<file path="src/rtl/alu_cmd_issuer.sv">
// Registered command/response front-end for a combinational 32-bit ALU; result captured ALU_LAT cycles after issue.
// Optional `ILLEGAL_OP_CHECK_EN`: opcodes 7..15 are answered at once with rsp_err=1 instead of being issued.
module alu_cmd_issuer #(
  parameter int WIDTH   = 32,
  parameter int SHAMT_W = 5,
  parameter int ALU_LAT = 1,
  parameter int CNT_W   = 16
) (
  input  logic               clk,
  input  logic               rst_n,
  input  logic               cmd_valid,
  output logic               cmd_ready,
  input  logic [3:0]         cmd_opcode,
  input  logic [WIDTH-1:0]   cmd_a,
  input  logic [WIDTH-1:0]   cmd_b,
  input  logic [SHAMT_W-1:0] cmd_shamt,
  output logic [3:0]         alu_opcode,
  output logic [WIDTH-1:0]   alu_input1,
  output logic [WIDTH-1:0]   alu_input2,
  output logic [SHAMT_W-1:0] alu_shift,
  input  logic [WIDTH-1:0]   alu_result,
  input  logic               alu_carry,
  input  logic               alu_zero,
  input  logic               alu_ovf,
  input  logic               alu_sign,
  output logic               rsp_valid,
  input  logic               rsp_ready,
  output logic [WIDTH-1:0]   rsp_result,
  output logic               rsp_carry,
  output logic               rsp_zero,
  output logic               rsp_ovf,
  output logic               rsp_sign,
  output logic               rsp_err,
  output logic               busy,
  output logic [CNT_W-1:0]   op_count
);

  typedef enum logic [1:0] {S_IDLE, S_WAIT, S_RESP} state_t;

  localparam logic [3:0] OP_ADD = 4'd0;
  localparam logic [3:0] OP_SUB = 4'd1;
  localparam logic [3:0] LAT_M1 = 4'(ALU_LAT - 1);

  state_t             state_q;
  logic [3:0]         cnt_q;
  logic [3:0]         alu_opcode_q;
  logic [WIDTH-1:0]   alu_input1_q;
  logic [WIDTH-1:0]   alu_input2_q;
  logic [SHAMT_W-1:0] alu_shift_q;
  logic               rsp_valid_q;
  logic [WIDTH-1:0]   rsp_result_q;
  logic               rsp_carry_q;
  logic               rsp_zero_q;
  logic               rsp_ovf_q;
  logic               rsp_sign_q;
  logic               rsp_err_q;
  logic [CNT_W-1:0]   op_count_q;

  logic is_arith;
  logic illegal_op;

  // Carry and overflow only mean something for the op held in the drive register when it is ADD/SUB.
  assign is_arith = (alu_opcode_q == OP_ADD) || (alu_opcode_q == OP_SUB);

`ifdef ILLEGAL_OP_CHECK_EN
  assign illegal_op = (cmd_opcode > 4'd6);
`else
  assign illegal_op = 1'b0;
`endif

  always_ff @(posedge clk or negedge rst_n) begin
    if (!rst_n) begin
      state_q      <= S_IDLE;
      cnt_q        <= '0;
      alu_opcode_q <= '0;
      alu_input1_q <= '0;
      alu_input2_q <= '0;
      alu_shift_q  <= '0;
      rsp_valid_q  <= 1'b0;
      rsp_result_q <= '0;
      rsp_carry_q  <= 1'b0;
      rsp_zero_q   <= 1'b0;
      rsp_ovf_q    <= 1'b0;
      rsp_sign_q   <= 1'b0;
      rsp_err_q    <= 1'b0;
      op_count_q   <= '0;
    end else begin
      case (state_q)
        S_IDLE: begin
          if (cmd_valid) begin
            if (illegal_op) begin
              rsp_result_q <= '0;
              rsp_carry_q  <= 1'b0;
              rsp_zero_q   <= 1'b0;
              rsp_ovf_q    <= 1'b0;
              rsp_sign_q   <= 1'b0;
              rsp_err_q    <= 1'b1;
              rsp_valid_q  <= 1'b1;
              state_q      <= S_RESP;
            end else begin
              alu_opcode_q <= cmd_opcode;
              alu_input1_q <= cmd_a;
              alu_input2_q <= cmd_b;
              alu_shift_q  <= cmd_shamt;
              cnt_q        <= LAT_M1;
              state_q      <= S_WAIT;
            end
          end
        end
        S_WAIT: begin
          if (cnt_q == 4'd0) begin
            rsp_result_q <= alu_result;
            rsp_carry_q  <= alu_carry & is_arith;
            rsp_zero_q   <= alu_zero;
            rsp_ovf_q    <= alu_ovf & is_arith;
            rsp_sign_q   <= alu_sign;
            rsp_err_q    <= 1'b0;
            rsp_valid_q  <= 1'b1;
            state_q      <= S_RESP;
          end else begin
            cnt_q <= cnt_q - 4'd1;
          end
        end
        S_RESP: begin
          if (rsp_ready) begin
            rsp_valid_q <= 1'b0;
            op_count_q  <= op_count_q + CNT_W'(1);
            state_q     <= S_IDLE;
          end
        end
        default: state_q <= S_IDLE;
      endcase
    end
  end

  assign cmd_ready  = (state_q == S_IDLE);
  assign busy       = (state_q != S_IDLE);
  assign alu_opcode = alu_opcode_q;
  assign alu_input1 = alu_input1_q;
  assign alu_input2 = alu_input2_q;
  assign alu_shift  = alu_shift_q;
  assign rsp_valid  = rsp_valid_q;
  assign rsp_result = rsp_result_q;
  assign rsp_carry  = rsp_carry_q;
  assign rsp_zero   = rsp_zero_q;
  assign rsp_ovf    = rsp_ovf_q;
  assign rsp_sign   = rsp_sign_q;
  assign rsp_err    = rsp_err_q;
  assign op_count   = op_count_q;

endmodule

</file>
<file path="config.mk">
export PLATFORM = asap7
export DESIGN_NAME = alu_cmd_issuer
export DESIGN_NICKNAME = d
export VERILOG_FILES = /design/src/rtl/alu_cmd_issuer.sv
export SDC_FILE = /design/constraint.sdc
export NUM_CORES = 1
export LEC_CHECK = 0
export BUFFER_PORTS_ARGS = -buffer_cell BUFx2_ASAP7_75t_R
export CAP_MARGIN = 20
export CORE_MARGIN = 0.5
export CORE_UTILIZATION = 45
export CORNER = BC
export CTS_CLUSTER_SIZE = 30
export DETAILED_ROUTE_END_ITERATION = 16
export PLACE_DENSITY = 0.8
export SYNTH_ARGS = -nofsm -noshare
export SYNTH_HDL_FRONTEND = slang
export SYNTH_SLANG_ARGS = --single-unit
</file>
<file path="constraint.sdc">
# times in ps, capacitances in fF
create_clock -name clk -period 220 [get_ports clk]
set_input_delay 11 -clock clk [delete_from_list [all_inputs] [get_ports clk]]
set_output_delay 11 -clock clk [all_outputs]
set_load 1 [all_outputs]
</file>
==> parameters.txt <==
Parameter                              Value

Global route
  Combined global-route utilization of all metal layers    11.9%
  Wire length of the first global-routing pass    3250 um
  Final global-route overflow total    0
  Via count of the first global-routing pass    7186
  Maximum number of pins on one net before global-route repair    49

Route
  Post-detailed-routing wire length    2690 um
  M2 wire length    749 um
  Routed Antenna Nets    0
  Routed WL per cell    1.83 um
  Drc violations    0
  Drt first-iter violations    208
  First-pass DRT Iterations    4
  DR WL M4    360 um
  Top metal layer carrying routed signals    M5
  DR WL M3    1440 um
  Via count    8698
  Vias per std cell    5.90

Worst setup path
  Endpoint of the worst-slack reg-to-reg timing path    rsp_ovf
  WS Path Type    reg2reg
  Crit path launch    cnt_q[2]
  Master of the slowest instance on the critical path    DFFASRHQNx1_ASAP7_75t_R
  Worst r2r src    cnt_q[2]
  Critical Path RT    266 ps
  Depth of the worst register-to-register path    6
  Critical Path, Cell by Cell    AND4x2, AND3x1, BUFx6f, AND5x1, BUFx2, AO21x1
  CP max FO    37
  Max incr delay on CP    52 ps
  R2r setup slk    11 ps
  Last element of the critical path    rsp_ovf
  Worst setup SP type    flop
  Sort of element at the end of the critical path    flop
  Critical path arrival    255 ps

Placement
  RePlAce Congestion    0.562
  Instance area after placement    110 um2
  Worst slack at placement    19.3 ps
  Detail Placement HPWL    1310 um
  PortBufs    240
  Cells after DPL    1034

STA
  Remaining max-slew budget at the tightest pin    51.6%
  Total negative slack for setup checks    0 ps
  Period minus WS final    209 ps
  Final-report setup violation count    0
  Max Clock Freq    4780 MHz
  Setup slack after layout    11.0 ps
  Transition time at the pin with the least slew margin    155 ps
  Share of the clock period used by the worst path after layout    95.0%
  Final Hold Violating Endpoints    0
  Final Slew Violations    0
  Clock Skews    5.02 ps
  Unrepaired setup endpoints after global routing    no

Hold path
  Hold crit path type    in2reg

Floorplanning
  Die boundary height    14.7 um
  Core Footprint    184 um2
  Initial standard-cell utilization of the core    45.9%
  Number of top-level pins    242
  Chip width    14.7 um
  Floorplan row count    50
  Die area    216 um2

Finish
  Footprint of the multi-input gates    26.2 um2
  Final non-filler cell area    145 um2
  Area growth from synthesis to layout    71.7%
  Share of cells above drive strength 1    54.5%
  Final #Nets    1474
  Commonest non-fill, non-tap cell in the layout    BUFx2_ASAP7_75t_R
  Antenna Diode Count    0
  Sequential cell area    50.0 um2
  Number of non-filler instances in the completed layout    1474
  Fill cells    656
  Most used cells in the layout excluding fill and tap cells    648 x BUFx2_ASAP7_75t_R, 132 x INVx1_ASAP7_75t_R, 132 x DFFASRHQNx1_ASAP7_75t_R, 132 x TIEHIx1_ASAP7_75t_R, 111 x AO21x1_ASAP7_75t_R

Power
  Design Power    5.30 mW
  Leakage power    70.3 nW
  Power density normalized to cell area    36500 nW/um2
  Max IR drop VDD    11.5 mV

CTS
  Post-CTS setup buffers    0
  Post-CTS clock slew at the launch and capture registers of the worst setup and hold paths    12 ps
  Clock Root Buffer    BUFx4_ASAP7_75t_R
  Clock net sink count    132
  Buffer depth of the longest clock path    2
  Hold bufs inserted after CTS    216
  H-tree levels    4
  CTS Buf Count    17
  CTS tree    done
  Worst-skew pair later-pin latency    63 ps
  CTS-repair resized insts    0

Synthesis
  Mapped Cells    574
  Post-synthesis sequential area ratio    59.2%
  Count of synthesis-stage warnings from yosys    1
  Mean Syn Cell Area    0.147 um2
  Number of flip-flops and latches in the synthesized netlist    132
  Count of cell types in the netlist    27
  Post-synthesis cell area    84.6 um2

Run
  Number of max-cap violations    0

Run status
  Outcome    finished clean
==> registers in the layout (all words and copies together), names as in the netlist <==
register,flops
rsp_carry,1
op_count,16
rsp_ovf,1
rsp_zero,1
rsp_sign,1
cnt_q,4
alu_opcode,4
alu_shift,5
alu_input1,32
state_q,2
rsp_valid,1
rsp_result,32
alu_input2,32
==> where the power goes <==
group / total (mW) / switching [mW] / internal [mW]
Sequential: 1.78 / 0.310 / 1.47
Clock: 0.966 / 0.394 / 0.573
Combinational: 2.55 / 1.15 / 1.40
Total: 5.30 / 1.85 / 3.45
==> routing by layer <==
metal,up-vias,track usage (%)
M6,0,0
M2,4480,25.3
M1,3170,-
M7,-,0
M3,884,24.1
M4,164,4.64
M5,0,4.51
==> cells in the mapped netlist <==
| library cell | instances | area (um2) |
|---|---|---|
| AND4x1_ASAP7_75t_R | 1 | 0.102 |
| BUFx2_ASAP7_75t_R | 16 | 1.17 |
| TIELOx1_ASAP7_75t_R | 1 | 0.0437 |
| OR4x1_ASAP7_75t_R | 7 | 0.714 |
| XNOR2x2_ASAP7_75t_R | 6 | 0.962 |
| AND5x1_ASAP7_75t_R | 2 | 0.233 |
| OA21x2_ASAP7_75t_R | 1 | 0.102 |
| BUFx6f_ASAP7_75t_R | 5 | 0.729 |
| AO21x2_ASAP7_75t_R | 1 | 0.102 |
| NOR3x1_ASAP7_75t_R | 1 | 0.160 |
| OR2x2_ASAP7_75t_R | 3 | 0.262 |
| OR5x1_ASAP7_75t_R | 4 | 0.467 |
| AOI22x1_ASAP7_75t_R | 2 | 0.292 |
| AND2x2_ASAP7_75t_R | 38 | 3.32 |
| NOR2x1_ASAP7_75t_R | 75 | 6.56 |
| AND3x1_ASAP7_75t_R | 5 | 0.437 |
| AND4x2_ASAP7_75t_R | 1 | 0.117 |
| BUFx3_ASAP7_75t_R | 8 | 0.700 |
| XNOR2x1_ASAP7_75t_R | 6 | 1.05 |
| DFFASRHQNx1_ASAP7_75t_R | 132 | 50.0 |
| INVx1_ASAP7_75t_R | 132 | 5.77 |
| TIEHIx1_ASAP7_75t_R | 1 | 0.0437 |
| OR3x1_ASAP7_75t_R | 5 | 0.437 |
| AOI21x1_ASAP7_75t_R | 1 | 0.117 |
| OAI21x1_ASAP7_75t_R | 5 | 0.583 |
| AO21x1_ASAP7_75t_R | 111 | 9.71 |
| NAND2x1_ASAP7_75t_R | 4 | 0.350 |
==> worst min-delay path by stage <==
stage	start	to	slack [ps]	cells after the start
4_1_cts	cmd_shamt[0]	alu_shift[0]	-37	2
5_1_grt	rsp_ready	rsp_valid	2	5
3_3_place_gp	cmd_b[19]	alu_input2[19]	26	2
3_5_place_dp	cmd_a[31]	alu_input1[31]	26	2
2_1_floorplan	rst_n	alu_input1[0]	-6	0
6_report	rsp_ready	rsp_valid	3	5
==> kinds of logic (layout without fill, tap and decap cells) <==
family	after synthesis	in the layout	share of synthesized area, %
buffers and inverters	161	830	9.89
and+or+nand+nor	146	146	15.6
DFF	132	132	59.2
AOI/OAI and AO/OA	121	121	12.9
xor gates and xnor gates	12	12	2.38
other	2	133	0.103
==> area by class of cell <==
| cell class | count | area share, % |
|---|---|---|
| timing repair buffer | 666 | 33.9 |
| tie | 133 | 4.01 |
| tap | 100 | 2.01 |
| clock inverter | 10 | 0.582 |
| multi-input combinational | 279 | 18.0 |
| clock buffer | 22 | 2.97 |
| inverter | 132 | 3.98 |
| sequential | 132 | 34.5 |
==> critical path: cells and delay by family (launching register included) <==
family          cells  cell delay [ps]
simple gates        3               88
compound gates      1               11
buf+inv             2               38
flops               1               52
==> per-stage QoR <==
stage	hold slack (ps)	utilization, %
floorplan	-5.90	-
global placement	25.7	59.8
detailed placement	25.8	59.8
CTS	-37.4	71.1
global route	2.25	78.7
finish	2.54	78.7
No activity file was read; power rests on OpenSTA's default activity.
